This run uses the IHP SG13G2 PDK with a modified .lib file. The gates' delay, capacitance and power values were changed, so the results differ from those of the original IHP SG13G2. The other PDK files (.lef, .gds, wire RC) are unchanged.

[src/rtl/hazard_ctrl_if.sv]
// Pipeline hazard interface: register indices and timing in, forward selects, stall and
// mult/div status out.
interface hazard_ctrl_if #(
    parameter int AW = 5,
    parameter int CW = 16
);
    logic [AW-1:0] rs_d, rt_d, rs_e, rt_e, rt_m;
    logic [AW-1:0] dst_e, dst_m, dst_w;
    logic [1:0]    tuse_rs_d, tuse_rt_d;
    logic [1:0]    tnew_e, tnew_m;
    logic          md_start_e, md_div_e, md_use_d;
    logic [1:0]    frs_d, frt_d, frs_e, frt_e;
    logic          frt_m;
    logic          stall, flush_e;
    logic          md_busy, md_err;
    logic [CW-1:0] stall_cnt;

    modport master (
        output rs_d, rt_d, rs_e, rt_e, rt_m, dst_e, dst_m, dst_w,
               tuse_rs_d, tuse_rt_d, tnew_e, tnew_m, md_start_e, md_div_e, md_use_d,
        input  frs_d, frt_d, frs_e, frt_e, frt_m, stall, flush_e, md_busy, md_err, stall_cnt
    );

    modport slave (
        input  rs_d, rt_d, rs_e, rt_e, rt_m, dst_e, dst_m, dst_w,
               tuse_rs_d, tuse_rt_d, tnew_e, tnew_m, md_start_e, md_div_e, md_use_d,
        output frs_d, frt_d, frs_e, frt_e, frt_m, stall, flush_e, md_busy, md_err, stall_cnt
    );
endinterface

[src/rtl/hazard_ctrl.sv]
// Hazard unit for a 5-stage pipeline: operand forwarding, load-use and mult/div stalls,
// mult/div busy counter and a saturating stall counter.
module hazard_ctrl #(
    parameter int AW       = 5,
    parameter int MULT_CYC = 5,
    parameter int DIV_CYC  = 10,
    parameter int CW       = 16
) (
    input logic         clk,
    input logic         reset,
    hazard_ctrl_if.slave hif
);
    localparam int MAXC = (DIV_CYC > MULT_CYC) ? DIV_CYC : MULT_CYC;
    localparam int MW   = $clog2(MAXC + 1);

    logic [MW-1:0] md_cnt;
    logic          md_err;
    logic [CW-1:0] stall_cnt;
    logic          data_stall, md_stall, stall;

    // Only M (with result ready) and W can feed a consumer; M wins over W.
    function automatic logic [1:0] fwd_sel(input logic [AW-1:0] src, input logic [AW-1:0] dm,
                                           input logic [AW-1:0] dw, input logic [1:0] tm);
        if (src != '0 && src == dm && tm == 2'd0)
            return 2'd1;
        else if (src != '0 && src == dw)
            return 2'd2;
        else
            return 2'd0;
    endfunction

    function automatic logic src_stall(input logic [AW-1:0] src, input logic [1:0] tuse,
                                       input logic [AW-1:0] de, input logic [1:0] te,
                                       input logic [AW-1:0] dm, input logic [1:0] tm);
        return (tuse != 2'd3) && (src != '0) &&
               ((src == de && tuse < te) || (src == dm && tuse < tm));
    endfunction

    assign hif.frs_d = fwd_sel(hif.rs_d, hif.dst_m, hif.dst_w, hif.tnew_m);
    assign hif.frt_d = fwd_sel(hif.rt_d, hif.dst_m, hif.dst_w, hif.tnew_m);
    assign hif.frs_e = fwd_sel(hif.rs_e, hif.dst_m, hif.dst_w, hif.tnew_m);
    assign hif.frt_e = fwd_sel(hif.rt_e, hif.dst_m, hif.dst_w, hif.tnew_m);
    assign hif.frt_m = (hif.rt_m != '0) && (hif.rt_m == hif.dst_w);

    assign data_stall = src_stall(hif.rs_d, hif.tuse_rs_d, hif.dst_e, hif.tnew_e, hif.dst_m, hif.tnew_m)
                      | src_stall(hif.rt_d, hif.tuse_rt_d, hif.dst_e, hif.tnew_e, hif.dst_m, hif.tnew_m);
    assign md_stall   = hif.md_use_d && ((md_cnt != '0) || hif.md_start_e);
    assign stall      = data_stall || md_stall;

    assign hif.stall     = stall;
    assign hif.flush_e   = stall;
    assign hif.md_busy   = (md_cnt != '0);
    assign hif.md_err    = md_err;
    assign hif.stall_cnt = stall_cnt;

    always_ff @(posedge clk) begin
        if (!reset) begin
            md_cnt    <= '0;
            md_err    <= 1'b0;
            stall_cnt <= '0;
        end else begin
            if (stall && stall_cnt != '1)
                stall_cnt <= stall_cnt + CW'(1);
            // A start while busy is rejected outright: the counter holds that cycle.
            if (hif.md_start_e) begin
                if (md_cnt == '0)
                    md_cnt <= hif.md_div_e ? MW'(DIV_CYC) : MW'(MULT_CYC);
                else
                    md_err <= 1'b1;
            end else if (md_cnt != '0) begin
                md_cnt <= md_cnt - MW'(1);
            end
        end
    end
endmodule

[src/flat_wrapper.sv]
// flat-port wrapper written by rule: the top's interface ports become plain ports
module hazard_ctrl_flat 
#(
    parameter int AW       = 5,
    parameter int MULT_CYC = 5,
    parameter int DIV_CYC  = 10,
    parameter int CW       = 16
)
  (clk, reset, hif_rs_d, hif_rt_d, hif_rs_e, hif_rt_e, hif_rt_m, hif_dst_e, hif_dst_m, hif_dst_w, hif_tuse_rs_d, hif_tuse_rt_d, hif_tnew_e, hif_tnew_m, hif_md_start_e, hif_md_div_e, hif_md_use_d, hif_frs_d, hif_frt_d, hif_frs_e, hif_frt_e, hif_frt_m, hif_stall, hif_flush_e, hif_md_busy, hif_md_err, hif_stall_cnt);
  hazard_ctrl_if #(.AW(AW), .CW(CW)) hif_i ();
  input logic clk;
  input logic reset;
  input wire logic [$bits(hif_i.rs_d)-1:0] hif_rs_d;
  input wire logic [$bits(hif_i.rt_d)-1:0] hif_rt_d;
  input wire logic [$bits(hif_i.rs_e)-1:0] hif_rs_e;
  input wire logic [$bits(hif_i.rt_e)-1:0] hif_rt_e;
  input wire logic [$bits(hif_i.rt_m)-1:0] hif_rt_m;
  input wire logic [$bits(hif_i.dst_e)-1:0] hif_dst_e;
  input wire logic [$bits(hif_i.dst_m)-1:0] hif_dst_m;
  input wire logic [$bits(hif_i.dst_w)-1:0] hif_dst_w;
  input wire logic [$bits(hif_i.tuse_rs_d)-1:0] hif_tuse_rs_d;
  input wire logic [$bits(hif_i.tuse_rt_d)-1:0] hif_tuse_rt_d;
  input wire logic [$bits(hif_i.tnew_e)-1:0] hif_tnew_e;
  input wire logic [$bits(hif_i.tnew_m)-1:0] hif_tnew_m;
  input wire logic [$bits(hif_i.md_start_e)-1:0] hif_md_start_e;
  input wire logic [$bits(hif_i.md_div_e)-1:0] hif_md_div_e;
  input wire logic [$bits(hif_i.md_use_d)-1:0] hif_md_use_d;
  output wire logic [$bits(hif_i.frs_d)-1:0] hif_frs_d;
  output wire logic [$bits(hif_i.frt_d)-1:0] hif_frt_d;
  output wire logic [$bits(hif_i.frs_e)-1:0] hif_frs_e;
  output wire logic [$bits(hif_i.frt_e)-1:0] hif_frt_e;
  output wire logic [$bits(hif_i.frt_m)-1:0] hif_frt_m;
  output wire logic [$bits(hif_i.stall)-1:0] hif_stall;
  output wire logic [$bits(hif_i.flush_e)-1:0] hif_flush_e;
  output wire logic [$bits(hif_i.md_busy)-1:0] hif_md_busy;
  output wire logic [$bits(hif_i.md_err)-1:0] hif_md_err;
  output wire logic [$bits(hif_i.stall_cnt)-1:0] hif_stall_cnt;
  assign hif_i.rs_d = hif_rs_d;
  assign hif_i.rt_d = hif_rt_d;
  assign hif_i.rs_e = hif_rs_e;
  assign hif_i.rt_e = hif_rt_e;
  assign hif_i.rt_m = hif_rt_m;
  assign hif_i.dst_e = hif_dst_e;
  assign hif_i.dst_m = hif_dst_m;
  assign hif_i.dst_w = hif_dst_w;
  assign hif_i.tuse_rs_d = hif_tuse_rs_d;
  assign hif_i.tuse_rt_d = hif_tuse_rt_d;
  assign hif_i.tnew_e = hif_tnew_e;
  assign hif_i.tnew_m = hif_tnew_m;
  assign hif_i.md_start_e = hif_md_start_e;
  assign hif_i.md_div_e = hif_md_div_e;
  assign hif_i.md_use_d = hif_md_use_d;
  assign hif_frs_d = hif_i.frs_d;
  assign hif_frt_d = hif_i.frt_d;
  assign hif_frs_e = hif_i.frs_e;
  assign hif_frt_e = hif_i.frt_e;
  assign hif_frt_m = hif_i.frt_m;
  assign hif_stall = hif_i.stall;
  assign hif_flush_e = hif_i.flush_e;
  assign hif_md_busy = hif_i.md_busy;
  assign hif_md_err = hif_i.md_err;
  assign hif_stall_cnt = hif_i.stall_cnt;
  hazard_ctrl #(.AW(AW), .MULT_CYC(MULT_CYC), .DIV_CYC(DIV_CYC), .CW(CW)) u_core (.clk(clk), .reset(reset), .hif(hif_i));
endmodule
[config.mk]
export PLATFORM = ihp-sg13g2
export DESIGN_NAME = hazard_ctrl_flat
export DESIGN_NICKNAME = d
export VERILOG_FILES = /design/src/rtl/hazard_ctrl_if.sv /design/src/rtl/hazard_ctrl.sv /design/src/flat_wrapper.sv
export SDC_FILE = /design/constraint.sdc
export NUM_CORES = 1
export LEC_CHECK = 0
export ABC_AREA = 1
export BUFFER_PORTS_ARGS = -buffer_cell sg13g2_buf_2
export CAP_MARGIN = 5
export CORE_ASPECT_RATIO = 2
export CORE_MARGIN = 20
export CORE_UTILIZATION = 25
export CTS_CLUSTER_DIAMETER = 150
export DETAILED_ROUTE_END_ITERATION = 10
export LIB_FILES = /design/modified/sg13g2_stdcell_typ_1p20V_25C.lib
export SETUP_SLACK_MARGIN = 0.15
export SYNTH_ARGS = -nofsm -noshare
export SYNTH_HDL_FRONTEND = slang
export SYNTH_SLANG_ARGS = --single-unit
[constraint.sdc]
create_clock -name clk -period 5.4 [get_ports clk]
set_input_delay 0.54 -clock clk [delete_from_list [all_inputs] [get_ports clk]]
set_output_delay 0.54 -clock clk [all_outputs]
set_load 0.05 [all_outputs]
[ihp-sg13g2_excerpts/config.mk]
# Some lines of ihp-sg13g2/config.mk
# A value set with ?= is a default, which the design's own settings replace.
export DONT_USE_CELLS += \
sg13g2_lgcp_1 \
sg13g2_sighold \
sg13g2_slgcp_1 \
sg13g2_dfrbp_2
export IO_PLACER_V ?= Metal2
export IO_PLACER_H ?= Metal3
export CORE_MARGIN ?= 17.5
export PLACE_DENSITY ?= 0.65
export MIN_ROUTING_LAYER    ?= Metal2
export MAX_ROUTING_LAYER    ?= Metal5
[ihp-sg13g2_excerpts/tech.lef]
# Some lines of ihp-sg13g2/lef/sg13g2_tech.lef
LAYER Metal2
  TYPE ROUTING ;
  DIRECTION VERTICAL ;
  PITCH 0.48 ;
  WIDTH 0.20 ;
END Metal2
LAYER Metal3
  TYPE ROUTING ;
  DIRECTION HORIZONTAL ;
  PITCH 0.42 ;
  WIDTH 0.20 ;
END Metal3
LAYER Metal4
  TYPE ROUTING ;
  DIRECTION VERTICAL ;
  PITCH 0.48 ;
  WIDTH 0.20 ;
END Metal4
LAYER Metal5
  TYPE ROUTING ;
  DIRECTION HORIZONTAL ;
  PITCH 0.42 ;
  WIDTH 0.20 ;
END Metal5
# Some lines of ihp-sg13g2/lef/sg13g2_stdcell.lef
SITE CoreSite
  CLASS CORE ;
  SIZE 0.48 BY 3.78 ;
END CoreSite
[ihp-sg13g2_excerpts/setRC.tcl]
# Some lines of ihp-sg13g2/setRC.tcl
# kohm/um and pF/um, for estimates until the routed wires are extracted.
set_layer_rc -layer Metal2 -resistance 2.53519E-03 -capacitance 1.69121E-04
set_layer_rc -layer Metal3 -resistance 1.54329E-03 -capacitance 1.82832E-04
set_layer_rc -layer Metal4 -resistance 6.31424E-04 -capacitance 1.66454E-04
set_layer_rc -layer Metal5 -resistance 6.84051E-04 -capacitance 8.57431E-05
set_wire_rc -signal -resistance 2.07259E-03 -capacitance 1.73072E-04
set_wire_rc -clock -resistance 2.48603E-03 -capacitance 1.44812E-04
[ihp-sg13g2_excerpts/modified/cells.lib]
/* modified .lib: these are not the original PDK's values */
/* An excerpt, not the whole library; the values are the modified ones that the flow read. Cells:
   for some kinds of gate, the type with the most total area after synthesis of run 1. Some cells of
   the worst setup path after layout of run 1 are included. Delay tables are given for some arcs of
   that path, cut to the rows and columns near its slews and loads. The other tables are samples,
   cut to their first index points. Other cells, attributes and tables are omitted. */
/* /design/modified/sg13g2_stdcell_typ_1p20V_25C.lib (modified) */
library (sg13g2_stdcell_typ_1p20V_25C) {
  delay_model : table_lookup;
  capacitive_load_unit (1,pf);
  leakage_power_unit : "1pW";
  time_unit : "1ns";
  voltage_unit : "1V";
  nom_voltage : 1.2;
  power_lut_template (POWER_7x7ds1) {
    variable_1 : input_transition_time;
    variable_2 : total_output_net_capacitance;
  }
  lu_table_template (TIMING_DELAY_7x7ds1) {
    variable_1 : input_net_transition;
    variable_2 : total_output_net_capacitance;
  }
  power_lut_template (passive_POWER_7x1ds1) {
    variable_1 : input_transition_time;
  }
  cell (sg13g2_a21oi_1) {
    area : 9.072;
    cell_leakage_power : 83.5682;
    pin (Y) {
      direction : "output";
      function : "!((A1*A2)+B1)";
      timing () {
        related_pin : "A1";
        timing_sense : negative_unate;
        timing_type : combinational;
        cell_rise (TIMING_DELAY_7x7ds1) {
          index_1 ("0.0186, 0.0966, 0.174");
          index_2 ("0.001, 0.0234, 0.039");
          values ( \
            "0.0539467, 0.205508, 0.309046", \
            "0.083545, 0.242836, 0.346862", \
            "0.0997471, 0.27422, 0.379569" \
          );
        }
      }
    }
    pin (A1) {
      direction : "input";
      capacitance : 0.00220016;
      rise_capacitance : 0.00217972;
      fall_capacitance : 0.0022206;
    }
    pin (A2) {
      direction : "input";
      capacitance : 0.00222613;
      rise_capacitance : 0.00225995;
      fall_capacitance : 0.00219231;
    }
    pin (B1) {
      direction : "input";
      capacitance : 0.00210115;
      rise_capacitance : 0.00215262;
      fall_capacitance : 0.00204969;
    }
  }
  cell (sg13g2_and2_1) {
    area : 9.072;
    cell_leakage_power : 86.6943;
    pin (X) {
      direction : "output";
      function : "(A*B)";
      timing () {
        related_pin : "A";
        timing_sense : positive_unate;
        timing_type : combinational;
        cell_rise (TIMING_DELAY_7x7ds1) {
          index_1 ("0.0186, 0.0966, 0.174");
          index_2 ("0.001, 0.0234");
          values ( \
            "0.078894, 0.160748", \
            "0.1172, 0.200212", \
            "0.142337, 0.226332" \
          );
        }
      }
    }
    pin (A) {
      direction : "input";
      capacitance : 0.00205947;
      rise_capacitance : 0.00206094;
      fall_capacitance : 0.002058;
    }
    pin (B) {
      direction : "input";
      capacitance : 0.00205426;
      rise_capacitance : 0.0020975;
      fall_capacitance : 0.00201102;
    }
  }
  cell (sg13g2_buf_1) {
    area : 7.2576;
    cell_leakage_power : 70.6029;
    pin (X) {
      direction : "output";
      function : "A";
    }
    pin (A) {
      direction : "input";
      capacitance : 0.00203705;
      rise_capacitance : 0.00206346;
      fall_capacitance : 0.00201065;
    }
  }
  cell (sg13g2_buf_2) {
    area : 9.072;
    pin (X) {
      direction : "output";
      function : "A";
      timing () {
        related_pin : "A";
        timing_sense : positive_unate;
        timing_type : combinational;
        cell_fall (TIMING_DELAY_7x7ds1) {
          index_1 ("0.0186, 0.0966, 0.174");
          index_2 ("0.0468, 0.078");
          values ( \
            "0.194883, 0.250753", \
            "0.254637, 0.310641", \
            "0.295592, 0.35184" \
          );
        }
      }
    }
    pin (A) {
      direction : "input";
      capacitance : 0.00235733;
      rise_capacitance : 0.0023967;
      fall_capacitance : 0.00231797;
    }
  }
  cell (sg13g2_dfrbpq_1) {
    area : 48.9888;
    cell_leakage_power : 423.728;
    pin (Q) {
      direction : "output";
      function : "IQ";
      timing () {
        related_pin : "CLK";
        timing_sense : non_unate;
        timing_type : rising_edge;
        cell_fall (TIMING_DELAY_7x7ds1) {
          index_1 ("0.0186, 0.0966");
          index_2 ("0.001, 0.0234");
          values ( \
            "0.246856, 0.334589", \
            "0.30703, 0.394965" \
          );
        }
      }
    }
    pin (CLK) {
      direction : "input";
      capacitance : 0.00221574;
      rise_capacitance : 0.00237548;
      fall_capacitance : 0.00202938;
      internal_power () {
        rise_power (passive_POWER_7x1ds1) {
          index_1 ("0.0186, 0.0966");
          values ( \
            "0.00972118, 0.00938124" \
          );
        }
      }
    }
    pin (D) {
      direction : "input";
      capacitance : 0.0011357;
      rise_capacitance : 0.00112762;
      fall_capacitance : 0.00114378;
    }
    pin (RESET_B) {
      direction : "input";
      capacitance : 0.00406933;
      rise_capacitance : 0.00407727;
      fall_capacitance : 0.0040627;
    }
    ff (IQ,IQN) {
      clear : "RESET_B'";
      clocked_on : "CLK";
      next_state : "D";
    }
  }
  cell (sg13g2_inv_1) {
    area : 5.4432;
    cell_leakage_power : 54.8128;
    pin (Y) {
      direction : "output";
      function : "!(A)";
      timing () {
        related_pin : "A";
        timing_sense : negative_unate;
        timing_type : combinational;
        cell_rise (TIMING_DELAY_7x7ds1) {
          index_1 ("0.0186, 0.0966");
          index_2 ("0.001, 0.0234");
          values ( \
            "0.0298188, 0.123101", \
            "0.0577584, 0.1847" \
          );
        }
      }
    }
    pin (A) {
      direction : "input";
      capacitance : 0.00266673;
      rise_capacitance : 0.00271486;
      fall_capacitance : 0.00261861;
    }
  }
  cell (sg13g2_nand2_1) {
    area : 7.2576;
    cell_leakage_power : 97.4947;
    pin (Y) {
      direction : "output";
      function : "!(A*B)";
      timing () {
        related_pin : "A";
        timing_sense : negative_unate;
        timing_type : combinational;
        cell_rise (TIMING_DELAY_7x7ds1) {
          index_1 ("0.0966, 0.174");
          index_2 ("0.001, 0.0234");
          values ( \
            "0.0485132, 0.143759", \
            "0.060139, 0.181272" \
          );
        }
        cell_fall (TIMING_DELAY_7x7ds1) {
          index_1 ("0.0186, 0.0966, 0.174, 0.3294");
          index_2 ("0.001, 0.0234");
          values ( \
            "0.0334657, 0.137798", \
            "0.0587536, 0.183815", \
            "0.0730077, 0.22333", \
            "0.0925007, 0.285442" \
          );
        }
      }
      timing () {
        related_pin : "B";
        timing_sense : negative_unate;
        timing_type : combinational;
        cell_fall (TIMING_DELAY_7x7ds1) {
          index_1 ("0.0186, 0.0966, 0.174");
          index_2 ("0.001, 0.0234");
          values ( \
            "0.0389176, 0.142274", \
            "0.0662608, 0.183217", \
            "0.082108, 0.217958" \
          );
        }
      }
      internal_power () {
        related_pin : "B";
        rise_power (POWER_7x7ds1) {
          index_1 ("0.0186, 0.0966, 0.174");
          index_2 ("0.001, 0.0234");
          values ( \
            "0.00178388, 0.0019188", \
            "0.00164437, 0.00179431", \
            "0.00175076, 0.00173792" \
          );
        }
      }
    }
    pin (A) {
      direction : "input";
      capacitance : 0.0024819;
      rise_capacitance : 0.00251777;
      fall_capacitance : 0.00244603;
    }
    pin (B) {
      direction : "input";
      capacitance : 0.00256118;
      rise_capacitance : 0.00266259;
      fall_capacitance : 0.00245977;
    }
  }
  cell (sg13g2_nor2_1) {
    area : 7.2576;
    cell_leakage_power : 53.071;
    pin (Y) {
      direction : "output";
      function : "!(A+B)";
      timing () {
        related_pin : "B";
        timing_sense : negative_unate;
        timing_type : combinational;
        cell_rise (TIMING_DELAY_7x7ds1) {
          index_1 ("0.0186, 0.0966");
          index_2 ("0.001, 0.0234, 0.039");
          values ( \
            "0.0432413, 0.204818, 0.314732", \
            "0.0711483, 0.247889, 0.357925" \
          );
        }
      }
    }
    pin (A) {
      direction : "input";
      capacitance : 0.00240214;
      rise_capacitance : 0.00237962;
      fall_capacitance : 0.00242465;
    }
    pin (B) {
      direction : "input";
      capacitance : 0.00230606;
      rise_capacitance : 0.00236429;
      fall_capacitance : 0.00224782;
    }
  }
  cell (sg13g2_nor2_2) {
    area : 10.8864;
    pin (Y) {
      direction : "output";
      function : "!(A+B)";
      timing () {
        related_pin : "A";
        timing_sense : negative_unate;
        timing_type : combinational;
        cell_rise (TIMING_DELAY_7x7ds1) {
          index_1 ("0.0186, 0.0966");
          index_2 ("0.001, 0.0234");
          values ( \
            "0.0480614, 0.129568", \
            "0.0765283, 0.167016" \
          );
        }
      }
    }
    pin (A) {
      direction : "input";
      capacitance : 0.00458462;
      rise_capacitance : 0.0045485;
      fall_capacitance : 0.00462074;
    }
    pin (B) {
      direction : "input";
      capacitance : 0.00442741;
      rise_capacitance : 0.00454338;
      fall_capacitance : 0.00431143;
    }
  }
  cell (sg13g2_o21ai_1) {
    area : 9.072;
    cell_leakage_power : 117.775;
    pin (Y) {
      direction : "output";
      function : "!((A1+A2)*B1)";
      timing () {
        related_pin : "A1";
        timing_sense : negative_unate;
        timing_type : combinational;
        cell_rise (TIMING_DELAY_7x7ds1) {
          index_1 ("0.0186, 0.0966");
          index_2 ("0.001, 0.0234");
          values ( \
            "0.112962, 0.37793", \
            "0.161139, 0.432694" \
          );
        }
      }
    }
    pin (A1) {
      direction : "input";
      capacitance : 0.00330412;
      rise_capacitance : 0.0033949;
      fall_capacitance : 0.00321334;
    }
    pin (A2) {
      direction : "input";
      capacitance : 0.00327379;
      rise_capacitance : 0.00345699;
      fall_capacitance : 0.00309059;
    }
    pin (B1) {
      direction : "input";
      capacitance : 0.00314544;
      rise_capacitance : 0.00323363;
      fall_capacitance : 0.00305725;
    }
  }
  cell (sg13g2_or4_1) {
    area : 14.5152;
    cell_leakage_power : 122.868;
    pin (X) {
      direction : "output";
      function : "(A+B+C+D)";
      timing () {
        related_pin : "A";
        timing_sense : positive_unate;
        timing_type : combinational;
        cell_rise (TIMING_DELAY_7x7ds1) {
          index_1 ("0.0186, 0.0966");
          index_2 ("0.001, 0.0234");
          values ( \
            "0.0736295, 0.149538", \
            "0.120587, 0.196329" \
          );
        }
      }
    }
    pin (A) {
      direction : "input";
      capacitance : 0.00219967;
      rise_capacitance : 0.00221087;
      fall_capacitance : 0.00218848;
    }
    pin (B) {
      direction : "input";
      capacitance : 0.00212258;
      rise_capacitance : 0.00215241;
      fall_capacitance : 0.00209275;
    }
    pin (C) {
      direction : "input";
      capacitance : 0.00209473;
      rise_capacitance : 0.00213806;
      fall_capacitance : 0.00205141;
    }
    pin (D) {
      direction : "input";
      capacitance : 0.00202495;
      rise_capacitance : 0.00211358;
      fall_capacitance : 0.00193631;
    }
  }
  cell (sg13g2_tiehi) {
    area : 7.2576;
    cell_leakage_power : 53.4208;
    pin (L_HI) {
      direction : "output";
      function : "1";
    }
  }
  cell (sg13g2_xnor2_1) {
    area : 14.5152;
    cell_leakage_power : 190.872;
    pin (Y) {
      direction : "output";
      function : "!(A^B)";
      timing () {
        related_pin : "A";
        timing_sense : non_unate;
        timing_type : combinational;
        cell_rise (TIMING_DELAY_7x7ds1) {
          index_1 ("0.0186, 0.0966, 0.174");
          index_2 ("0.001, 0.0234");
          values ( \
            "0.0794183, 0.272166", \
            "0.119629, 0.319131", \
            "0.144609, 0.359696" \
          );
        }
      }
      internal_power () {
        related_pin : "B";
        rise_power (POWER_7x7ds1) {
          index_1 ("0.0186, 0.0966");
          index_2 ("0.001, 0.0234, 0.039");
          values ( \
            "0.00715919, 0.00712944, 0.00696702", \
            "0.00685572, 0.00699761, 0.00696313" \
          );
        }
      }
    }
    pin (A) {
      direction : "input";
      capacitance : 0.00607153;
      rise_capacitance : 0.00610738;
      fall_capacitance : 0.00603569;
    }
    pin (B) {
      direction : "input";
      capacitance : 0.00549537;
      rise_capacitance : 0.00551838;
      fall_capacitance : 0.00547237;
    }
  }
}
Results with the modified .lib:
======== Word-level counts from Yosys, hierarchy flattened ========
Cells that the tools add are included.
storage, ports and cells
  register bits after elaboration ......... 21
  bits of input ports ..................... 53
operators by class
  $add $sub $neg .......................... 2
  $lt $le $gt $ge ......................... 4
  eq/ne operators ......................... 15
  muxes and demuxes ....................... 12
  bitwise operators ....................... 2
  reductions and logical operators ........ 38
operators by type and width
  operator                                               number
  == test 5 bit                                          11
  nonzero test 5 bit                                     5
  logical AND 1 bit                                      23
  adder 16 x 1 -> 16 bit, second input constant          1
  two-way mux 2 bit                                      8
  two-way mux 4 bit                                      4
  inequality test 16 bit, second input constant          1
  less-than comparator 2 bit                             4
  zero test 4 bit                                        1
  logical OR 1 bit                                       4
  inequality test 2 bit, second input constant           2
  AND reduction 2 bit                                    2
  nonzero test 4 bit                                     1
  subtractor 4 x 1 -> 4 bit, second input constant       1
  zero test 2 bit                                        1
  inequality test 2 x 1 -> 1 bit, second input constant  1
  nonzero test 2 bit                                     1
  NOT 1 bit                                              1
  OR 1 bit                                               1

======== Logic depth before layout (Yosys ltp) ========
Gate-level depths: netlist of run 1.
  depth after elaboration ................. 7
  depth in mapped cells ................... 12
  gate-level depth less buffers ........... 12

======== Least setup slack after synthesis of run 1 ========
OpenSTA, ideal clock, no wires.
  path type ............................... input -> output
  start point ............................. in hif_dst_m[1]
  end point ............................... out hif_frt_e[1]
  arrival time ............................ 2.328 ns
  data required time ...................... 4.860 ns
  path slack .............................. 2.532 ns
  stages .................................. 6
  buffers on the path ..................... 0
  path through ............................ inv_1 -> o21ai_1 -> a21oi_1 -> nand3_1 -> nor4_1 -> nor4_1
on the way
  longest elaborated chain between the ends .. 4
RTL lines
  element                          RTL line            text
  start, declared                  flat_wrapper.sv:19  input wire logic [$bits(hif_i.dst_m)-1:0] hif_dst_m;
  == test 5 bit                    hazard_ctrl.sv:24   if (src != '0 && src == dm && tm == 2'd0)
  logical AND 1 bit (2 in series)  hazard_ctrl.sv:24
  two-way mux 2 bit                hazard_ctrl.sv:24
  end, declared                    flat_wrapper.sv:31  output wire logic [$bits(hif_i.frt_e)-1:0] hif_frt_e;
Every way passes these cells.

======== Final worst setup path of run 1 ========
  start point ............................. reg u_core.md_cnt[0]
  end point ............................... out hif_stall
on the way
  longest elaborated chain between the ends .. 4
RTL lines
  element                 RTL line            text
  start, declared         hazard_ctrl.sv:16   logic [MW-1:0] md_cnt;
  start signal, assigned  hazard_ctrl.sv:67   md_cnt <= hif.md_div_e ? MW'(DIV_CYC) : MW'(MULT_CYC);
  start signal, assigned  hazard_ctrl.sv:71   md_cnt <= md_cnt - MW'(1);
  nonzero test 4 bit      hazard_ctrl.sv:47   assign md_stall = hif.md_use_d && ((md_cnt != '0) || hif.md_start_e);
  logical OR 1 bit        hazard_ctrl.sv:47
  logical AND 1 bit       hazard_ctrl.sv:47
  logical OR 1 bit        hazard_ctrl.sv:48   assign stall = data_stall || md_stall;
  end, declared           flat_wrapper.sv:33  output wire logic [$bits(hif_i.stall)-1:0] hif_stall;
Every way passes these cells.

======== Cells and area after synthesis of run 1, for the excerpt's cell types ========
instances and area
  cell              number  total area (um^2)
  dfrbpq_1          21      1028.8
  xnor2_1           25      362.9
  nand2_1           36      261.3
  a21oi_1           26      235.9
  inv_1             41      223.2
  nor2_1            21      152.4
  o21ai_1           7       63.5
  buf_1             7       50.8
  nor2_2            2       21.8
  and2_1            2       18.1
  or4_1             1       14.5
  tiehi             1       7.3
  other types (17)  109     1251.6
  total             299     3691.9

======== Cell delays on the worst setup path of the routed design of run 1 ========
Loads are pin plus wire capacitance. Wire resistance can move a delay away from a plain table lookup.
launch
  path type ............................... register -> output
  launch clock arrival .................... 0.2400 ns
arcs
  cell      timing arc  transitions   wire delay to the input (ns)  input slew (ns)  fanout  load (pF)  arc delay (ns)  arrival at the output (ns)
  dfrbpq_1  CLK to Q    rise to fall  0.0000                        0.0454           3       0.0111     0.3070          0.5470
  nor2_2    A to Y      fall to rise  0.0000                        0.0679           3       0.0115     0.1068          0.6539
  nand2_1   A to Y      rise to fall  0.0001                        0.0848           3       0.0099     0.1034          0.7574
  nor2_1    B to Y      fall to rise  0.0001                        0.0839           3       0.0115     0.1479          0.9054
  nand2_1   A to Y      rise to fall  0.0001                        0.1424           3       0.0135     0.1452          1.0507
  nand2_1   A to Y      fall to rise  0.0001                        0.1176           1       0.0031     0.0612          1.1120
  nand2_1   B to Y      rise to fall  0.0000                        0.0466           1       0.0049     0.0677          1.1797
  nor2_1    B to Y      fall to rise  0.0000                        0.0501           6       0.0253     0.2352          1.4150
  nand2_2   A to Y      rise to fall  0.0007                        0.2684           4       0.0161     0.1399          1.5556
  buf_1     A to X      fall to fall  0.0003                        0.1065           6       0.0252     0.2367          1.7926
  buf_2     A to X      fall to fall  0.0002                        0.1346           1       0.0534     0.2859          2.0787
at the end point
  arrival time ............................ 2.0797 ns
  data required time ...................... 4.8600 ns
  path slack .............................. 2.7803 ns

Results with the modified .lib:
==> results of run 1 <==
## registers in the layout (all words and copies together), names as in the netlist
name / count
u_core.hif.md_err: 1
u_core.hif.stall_cnt: 16
u_core.md_cnt: 4
## report_power, final
group | internal [W] | total, W | switching (W)
registers | 0.000206 | 0.000212 | 0.00000632
clock network | 0.0000894 | 0.000132 | 0.0000416
logic | 0.0000539 | 0.000155 | 0.000101
total | 0.000349 | 0.000499 | 0.000149
## cell usage after synthesis, types with 9 or more instances
library cell / n / share of area, %
nand3_1: 17 / 4.2
xor2_1: 19 / 7.5
nor2_1: 21 / 4.1
a21oi_1: 26 / 6.4
xnor2_1: 25 / 9.8
nand2b_1: 9 / 2.2
nor3_1: 10 / 2.5
a21oi_2: 10 / 3.9
a22oi_1: 10 / 2.9
nand4_1: 11 / 3.2
nand2_1: 36 / 7.1
dfrbpq_1: 21 / 28
inv_1: 41 / 6.0
## logic make-up (layout without fill, tap and decap cells)
family | count (synthesis) | in the layout | synth area share [%]
buffers and inverters | 51 | 136 | 8.85
other | 1 | 21 | 0.197
AO/OA/AOI/OAI | 54 | 54 | 15.4
XOR/XNOR | 44 | 44 | 17.3
AND/OR/NAND/NOR | 128 | 128 | 30.4
flip-flops | 21 | 21 | 27.9
## worst max-delay path: stages (launching register included)
cell and delay (ps):
dfrbpq_1 310, nor2_2 110, nand2_1 100, nor2_1 150, nand2_1 150, nand2_1 60
nand2_1 70, nor2_1 240, nand2_2 140, buf_1 240, buf_2 290
## worst paths after layout
kind,endpoint,depth (start not counted),start,slack [ps]
worst min-delay path,u_core.md_cnt[3]$_SDFFE_PN0P_,2,u_core.md_cnt[3]$_SDFFE_PN0P_,440
worst max-delay path,hif_stall,10,u_core.md_cnt[0]$_SDFFE_PN0P_,2780
worst min register to register,u_core.md_cnt[3]$_SDFFE_PN0P_,2,u_core.md_cnt[3]$_SDFFE_PN0P_,440
worst max register to register,u_core.hif.stall_cnt[12]$_SDFFE_PN0P_,13,u_core.md_cnt[0]$_SDFFE_PN0P_,3130
## metrics by stage
stage          setup WS, ps  cell area (um2)  power [W]  hold WS [ps]
5_1_grt                2450             4660   0.000528           473
6_report               2780             4660   0.000499           440
2_1_floorplan          2530             3840   0.000314           392
4_1_cts                2740             4660   0.000503           441
3_5_place_dp           2790             4510   0.000371           420
3_3_place_gp           2820             4510   0.000368           410
## cell type report
| class | count | area, um2 | share of cell area, % |
|---|---|---|---|
| inverter | 41 | 223 | 4.79 |
| timing repair buffer | 87 | 778 | 16.7 |
| tie | 21 | 152 | 3.27 |
| clock buffer | 8 | 145 | 3.12 |
| multi-input combinational | 226 | 2330 | 50.0 |
| sequential | 21 | 1030 | 22.1 |
## layer usage
layer,routed length (um),vias to the layer above
Metal1,-,1194
Metal4,591,2
Metal2,5470,1017
Metal3,4460,65
Metal5,1,-
## layout by cell type, fill, tap and decap left out, types with 6 or more instances in the layout
cell	instances
nor4_1	7
xor2_1	19
buf_1	6
nand2b_1	9
a21oi_1	26
nand3_1	17
nand2_1	36
dfrbpq_1	21
nor3_1	10
buf_2	84
a22oi_1	10
xnor2_1	25
nand4_1	11
tiehi	21
inv_1	41
o21ai_1	7
a21oi_2	10
nor2_1	21
==> reports/metrics.csv, run 1 <==
metric,value,unit
wl,10.5,mm
yosysSeqAreaShare,27.9,%
syn_avg_cell_area,12.3,um2
worst_ep_required_time,4860,ps
p_per_area,107,nW/um2
clkTransAtPathRegs,50,ps
syn_to_final_growth,26.1,%
ant_nets,0,
hpwl,9.22,mm
grt_pass1_vias,2174,
clock.fmax,382,MHz
worst_pin_slew,390,ps
drive_above_1_share,26.5,%
max-cap-violations,0,
ctsHoldBuffers,0,
slew_viol_final,0,
finalCritPeriodShare,48.5,%
ys_types,29,
avgViaCountPerCell,5.64,
fin_crit,2620,ps
nets,456,
clkSinkCount,21,
insertion_delay,240,ps
grtUsageTotal,5.46,%
die_h,212,um
ioPinCount,82,
core,14200,um2
initial_core_util,26.0,%
final_util,32.8,%
synth_cells,299,
outcome,"complete, no violations",
netlist_area,3690,um2
path_class,reg2out,
num_antenna_cells,0,
cts_setup_buffers,0,
cts_buffers,5,
synth-seq-cells,21,
final-hold-violation-count,0,
final_cells,404,
portBuffers,81,
cts_root_buffer,buf_8,
die_area,26700,um2
place.gp.congestion,0.588,
slew_headroom,84.4,%
cts_tree,built,
use_metal2,15.0,%
rows,44,
grt_pass1_wl,15.7,mm
htree_levels,2,
rsz0062_at_grt,false,
busiest_layer,Metal2,
critPathLaunchType,flop,
hp-class,reg2reg,
placed_cells,396,
crit_fanout,6,
arrival,2080,ps
setup_viol,0,
yosysWarningCount,1,
p_leak,553,nW
drt-initial-drc-count,168,
use_metal4,0,%
grt.overflow.total,0,
antenna_found_initial,0,
clockBufferDepth,2,
ir_drop,1.01,mV
fin_skew,1.28,ps
taps,0,
nFillCells,997,
fanout_violations,0,
vias,2278,
ctsResizeCount,0,
wl_per_cell,26.0,um
first_pass_iters,6,
die_x,126,um
end_kind,output pin,
grt_util_metal3,7.73,%
drcViolationCount,0,
setup-tns-final,0,ps
synth-main-ff-cell,dfrbpq_1,
grt_max_degree,9,
No activity file was read; power rests on OpenSTA's default activity.
==> run 2, diff against run 1 <==
==> constraint.sdc (replaced) <==
create_clock -name clk -period 2.38 [get_ports clk]
set_input_delay 0.238 -clock clk [delete_from_list [all_inputs] [get_ports clk]]
set_output_delay 0.238 -clock clk [all_outputs]
set_load 0.05 [all_outputs]
Results with the modified .lib:
==> run 2 against run 1 <==
Compared with the run above: register-to-register slack worse by 3000 ps; first-iteration DRC count increased by 16%; non-clock buffer count increased by 17; utilization increased by 1.5 points; power grew 130%; hold slack worse by 150 ps; clock skew is 2.4 ps higher; wire length is 1.1% higher; clock power is 120% higher; critical endpoint is now u_core.hif.stall_cnt[12]$_SDFFE_PN0P_; largest power group unchanged; highest routed layer is now Metal4.
==> reports/metrics.csv, run 2 (same netlist as run 1, synthesis figures left out) <==
metric,value,unit,change
largest_reg_flops,16,,unchanged
p_per_area,236,nW/um2,+120%
grt_pass1_wl,15.7,mm,+0.36%
wl,10.6,mm,+1.1%
insertion_delay,240,ps,about the same
max-cap-violations,0,,unchanged
setup_viol,0,,unchanged
crit_path_start,u_core.hif.stall_cnt[0]$_SDFFE_PN0P_,,
avgViaCountPerCell,5.40,,-4.2%
path_class,reg2reg,,
critPathLaunchType,flop,,
timing.critical_path.depth,14,,+4
slowest_stage,dfrbpq_2,,
die_x,126,um,unchanged
nFillCells,996,,-0.10%
grt_max_degree,9,,unchanged
wl_per_cell,25.2,um,-3.0%
grt_pass1_vias,2236,,+2.9%
place.gp.congestion,0.590,,+0.31%
htree_levels,2,,unchanged
drt-metal2-wl,5.40,mm,-1.2%
ant_nets,0,,unchanged
core,14200,um2,unchanged
outcome,"complete, no violations",,
arrival,2250,ps,+170 ps
drive_above_1_share,29.0,%,+2.5 points
syn_to_final_growth,31.7,%,
cts_root_buffer,buf_8,,
endpoint,u_core.hif.stall_cnt[12]$_SDFFE_PN0P_,,
slowest_delay,320,ps,about the same
reg_top3,"u_core.hif.stall_cnt (16), u_core.md_cnt (4), u_core.hif.md_err (1)",,
portBuffers,81,,unchanged
rrSetupSlack,170,ps,-2960 ps
worst_pin_slew,325,ps,-64.8 ps
grt.overflow.total,0,,unchanged
hpwl,9.11,mm,-1.2%
clkSinkCount,21,,unchanged
die_area,26700,um2,unchanged
slew_headroom,87.0,%,+2.6 points
slew_viol_final,0,,unchanged
final-hold-violation-count,0,,unchanged
r2r-end,u_core.hif.stall_cnt[12]$_SDFFE_PN0P_,,
r2r_start,u_core.hif.stall_cnt[0]$_SDFFE_PN0P_,,
initial_core_util,26.0,%,unchanged
drcViolationCount,0,,unchanged
grtUsageTotal,5.38,%,-0.080 points
worst_ep_required_time,2410,ps,-2450 ps
p_leak,542,nW,-2.1%
final_cells,421,,+4.2%
cts_tree,built,,
hp-class,in2reg,,
wl_metal3,4.79,mm,+7.6%
clockBufferDepth,2,,unchanged
finalCritPeriodShare,93.0,%,
clock.fmax,452,MHz,
finalPower,0.00115,W,+130%
cpMostUsedCell,buf_1,,
rsz0062_at_grt,true,,
metal4RoutedLength,432,um,-27%
num_antenna_cells,0,,unchanged
max_flop_register,u_core.hif.stall_cnt,,
rows,44,,unchanged
path_delay_family,simple AND/OR/NAND/NOR gates,,
antenna_found_initial,0,,unchanged
vias,2274,,-0.18%
setup-tns-final,0,ps,unchanged
end_kind,flop,,
drt-initial-drc-count,195,,+16%
clkTransAtPathRegs,40,ps,about the same
placed_cells,395,,-0.25%
crit_fanout,3,,-3
fanout_violations,0,,unchanged
rr_worst_depth,14,,+1
taps,0,,unchanged
ir_drop,2.63,mV,+160%
fin_crit,2210,ps,
layout_common_cells,"84 x buf_2, 41 x inv_1, 30 x nand2_1, 26 x a21oi_1, 25 x xnor2_1",,
worst-path-buf-inv,4,,+2
ioPinCount,82,,unchanged
nets,473,,+3.7%
cts_buffers,5,,unchanged
die_h,212,um,unchanged
first_pass_iters,4,,-2
final_common_cell,buf_2,,
fin_skew,3.65,ps,+2.36 ps
crit_chain,nand2_2 -> nor2b_2 -> nand4_1 -> nor2b_2 -> nand4_1 -> nor3_2 -> buf_1 -> buf_1 -> buf_1 -> buf_1 -> nand2_1 -> nand2_1 -> nand3_1 -> a21oi_2,,
run 2: area by class of cell:
class                      instances  area [um2]  area share [%]
clock buffer                       8         145            2.98
tie                               21         152            3.13
sequential                        21        1030            21.3
timing repair buffer             104         933            19.2
multi-input combinational        226        2380            48.9
inverter                          41         223            4.59
run 2: routing by layer:
layer | global-route usage, % | vias up | part of all wire (%)
Metal4 | 0 | 0 | 4.1
Metal1 | - | 1227 | -
Metal5 | 0 | - | 0
Metal3 | 8.29 | 60 | 45
Metal2 | 13.9 | 987 | 51
run 2: metrics by stage:
step                      setup WS (ps)  cell area [um2]  utilization [%]  hold WS [ps]
after floorplan                     272             3860                -           349
after global placement              276             4530             31.9           410
after detailed placement            197             4530             31.9           432
after CTS                           172             4690             33.0           287
after global routing               34.2             4860             34.2           297
final                               166             4860             34.2           294
run 2: what timing repair did:
item	in CTS	in global routing
setup endpoints to repair	2	15
setup buffers	0	18
hold buffers	0	0
gates resized for setup	3	14
pin swaps	0	4
run 2: power by group:
group | internal [W] | total (W) | switching, W
registers | 0.000469 | 0.000482 | 0.0000131
logic | 0.000134 | 0.000374 | 0.000240
clock network | 0.000203 | 0.000292 | 0.0000885
total | 0.000805 | 0.00115 | 0.000342
run 2: worst min-delay path by stage:
| stage | from | cells after the start | end |
|---|---|---|---|
| finish | reset | 3 | u_core.hif.stall_cnt[0]$_SDFFE_PN0P_ |
| global route | reset | 3 | u_core.hif.stall_cnt[3]$_SDFFE_PN0P_ |
| CTS | reset | 3 | u_core.hif.stall_cnt[0]$_SDFFE_PN0P_ |
| detailed placement | u_core.md_cnt[3]$_SDFFE_PN0P_ | 2 | u_core.md_cnt[3]$_SDFFE_PN0P_ |
| global placement | u_core.md_cnt[3]$_SDFFE_PN0P_ | 2 | u_core.md_cnt[3]$_SDFFE_PN0P_ |
| floorplan | reset | 2 | u_core.hif.stall_cnt[0]$_SDFFE_PN0P_ |
run 2: worst min-delay path: stages:
cell and delay [ps]:
buf_2 150, nand2_1 70, a21oi_1 30
==> run 3, diff against run 2 <==
--- a/config.mk
+++ b/config.mk
@@ -11,7 +11,9 @@
 export CORE_ASPECT_RATIO = 2
 export CORE_MARGIN = 20
 export CORE_UTILIZATION = 25
+export CTS_BUF_LIST = sg13g2_buf_2
 export CTS_CLUSTER_DIAMETER = 150
+export CTS_CLUSTER_SIZE = 4
 export DETAILED_ROUTE_END_ITERATION = 10
 export LIB_FILES = /design/modified/sg13g2_stdcell_typ_1p20V_25C.lib
 export SETUP_SLACK_MARGIN = 0.15
Results with the modified .lib:
==> run 3 against run 2 <==
Compared with the run above: hold slack got worse by 130 ps; global-route usage about the same; sequential cell count unchanged; critical endpoint is now u_core.hif.stall_cnt[2]$_SDFFE_PN0P_.
==> reports/metrics.csv, run 3 (same netlist as run 1, synthesis figures left out) <==
metric,value,unit,change
slew_headroom,87.6,%,+0.62 points
cts_root_buffer,buf_2,,
clkTransAtPathRegs,100,ps,+60 ps
place.gp.congestion,0.590,,unchanged
path_class,reg2reg,,
setup-tns-final,0,ps,unchanged
core,14200,um2,unchanged
grt_pass1_wl,15.8,mm,+0.46%
worst-path-buf-inv,3,,-1
busiest_layer,Metal2,,
hpwl,9.11,mm,unchanged
grt_max_degree,9,,unchanged
grt.overflow.total,0,,unchanged
ant_nets,0,,unchanged
rows,44,,unchanged
finalCritPeriodShare,88.7,%,-4.3 points
worst_pin_slew,310,ps,-15.6 ps
clock.fmax,474,MHz,+4.9%
portBuffers,81,,unchanged
wl_per_cell,25.3,um,+0.16%
worst_ep_required_time,2570,ps,+160 ps
reg_top3,"u_core.hif.stall_cnt (16), u_core.md_cnt (4), u_core.hif.md_err (1)",,
insertion_delay,360,ps,+120 ps
htree_levels,2,,unchanged
num_antenna_cells,0,,unchanged
critPathLaunchType,flop,,
die_x,126,um,unchanged
cts_tree,built,,
grt_pass1_vias,2252,,+0.72%
cts_buffers,5,,unchanged
hp-class,in2reg,,
design_area,4820,um2,-0.90%
fin_skew,15.1,ps,+11.4 ps
wl,10.6,mm,about the same
slowest_stage,dfrbpq_2,,
antenna_found_initial,0,,unchanged
final_common_cell,buf_2,,
fanout_violations,0,,unchanged
clkSinkCount,21,,unchanged
final-hold-violation-count,0,,unchanged
ioPinCount,82,,unchanged
path_delay_family,simple AND/OR/NAND/NOR gates,,
vias,2287,,+0.57%
p_leak,543,nW,+0.31%
initial_core_util,26.0,%,unchanged
drive_above_1_share,30.2,%,+1.3 points
grt_util_metal3,8.40,%,+0.11 points
first_pass_iters,4,,unchanged
die_area,26700,um2,unchanged
syn_to_final_growth,30.6,%,
p_per_area,211,nW/um2,-11%
cpMostUsedCell,nand4_1,,
metal4RoutedLength,212,um,-51%
finalPower,0.00102,W,-11%
crit_fanout,8,,+5
avgViaCountPerCell,5.45,,+0.81%
fin_crit,2110,ps,-103 ps
clockBufferDepth,2,,unchanged
slowest_delay,360,ps,+40 ps
max_flop_register,u_core.hif.stall_cnt,,
rsz0062_at_grt,true,,
largest_reg_flops,16,,unchanged
arrival,2310,ps,+60 ps
grtUsageTotal,5.41,%,+0.030 points
use_metal2,13.9,%,unchanged
crit_chain,nand2_2 -> nor2b_2 -> nand4_1 -> nor2b_2 -> nand4_1 -> nor3_2 -> nand4_1 -> buf_2 -> buf_8 -> buf_1 -> a21oi_2 -> nor2b_1,,
postPlaceCellArea,4530,um2,unchanged
ir_drop,3.70,mV,+40%
drt-metal2-wl,5.53,mm,+2.4%
max-cap-violations,0,,unchanged
wl_metal3,4.88,mm,+1.8%
drcViolationCount,0,,unchanged
outcome,"complete, no violations",,
taps,0,,unchanged
slew_viol_final,0,,unchanged
nets,472,,-0.21%
layout_common_cells,"91 x buf_2, 41 x inv_1, 30 x nand2_1, 25 x xnor2_1, 24 x a21oi_1",,
use_metal4,0,%,unchanged
setup_viol,0,,unchanged
die_h,212,um,unchanged
end_kind,flop,,
drt-initial-drc-count,167,,-14%
## run 3: changes by cell type in the layout (fill, tap and decap cells not counted)
cell | before | now
buf_1 | 20 | 17
buf_4 | 2 | 0
buf_2 | 84 | 91
nor2_1 | 20 | 19
nor2_2 | 3 | 4
buf_8 | 6 | 3
a21oi_2 | 10 | 12
a21oi_1 | 26 | 24
## run 3: stage by stage
| step | utilization [%] | instances | hold WS [ps] | worst slack [ps] |
|---|---|---|---|---|
| floorplan | - | 319 | 349 | 272 |
| global placement | 31.9 | 395 | 410 | 276 |
| detailed placement | 31.9 | 395 | 432 | 197 |
| CTS | 32.6 | 404 | 160 | 174 |
| global route | 33.9 | 420 | 120 | 103 |
| finish | 33.9 | 420 | 165 | 268 |
## run 3: tightest hold or removal path, cell delays in order
cell and delay (ps):
buf_2 150, nand2_1 70, a21oi_2 30
## run 3: what timing repair did
item | CTS | global route
pin swaps | 1 | 6
hold buffers | 0 | 0
setup buffers | 1 | 16
setup endpoints to repair | 5 | 16
gates resized for setup | 5 | 18
## run 3: power breakdown
group / total, W / internal (W) / switching [W]
Clock: 0.000151 / 0.0000741 / 0.0000766
Combinational: 0.000389 / 0.000145 / 0.000244
Sequential: 0.000476 / 0.000462 / 0.0000135
## run 3: layer usage
| layer | vias up | part of all wire [%] |
|---|---|---|
| Metal1 | 1222 | - |
| Metal2 | 1025 | 52 |
| Metal3 | 40 | 46 |
| Metal4 | 0 | 2.0 |
| Metal5 | - | 0 |
## run 3: worst paths after layout
| kind | from | end | slack [ps] | cells past startpoint |
|---|---|---|---|---|
| max | u_core.hif.stall_cnt[0]$_SDFFE_PN0P_ | u_core.hif.stall_cnt[2]$_SDFFE_PN0P_ | 270 | 12 |
| min reg2reg | u_core.md_cnt[3]$_SDFFE_PN0P_ | u_core.md_cnt[3]$_SDFFE_PN0P_ | 480 | 2 |
| max reg2reg | u_core.hif.stall_cnt[0]$_SDFFE_PN0P_ | u_core.hif.stall_cnt[2]$_SDFFE_PN0P_ | 270 | 12 |
| min | reset | u_core.hif.stall_cnt[0]$_SDFFE_PN0P_ | 160 | 3 |
## run 3: final cells by class
| type | count | area (um2) |
|---|---|---|
| clock buffer | 8 | 72.6 |
| tie | 21 | 152 |
| timing repair buffer | 103 | 947 |
| multi-input combinational | 226 | 2390 |
| inverter | 41 | 223 |
| fill | 999 | 9390 |
| sequential | 21 | 1030 |
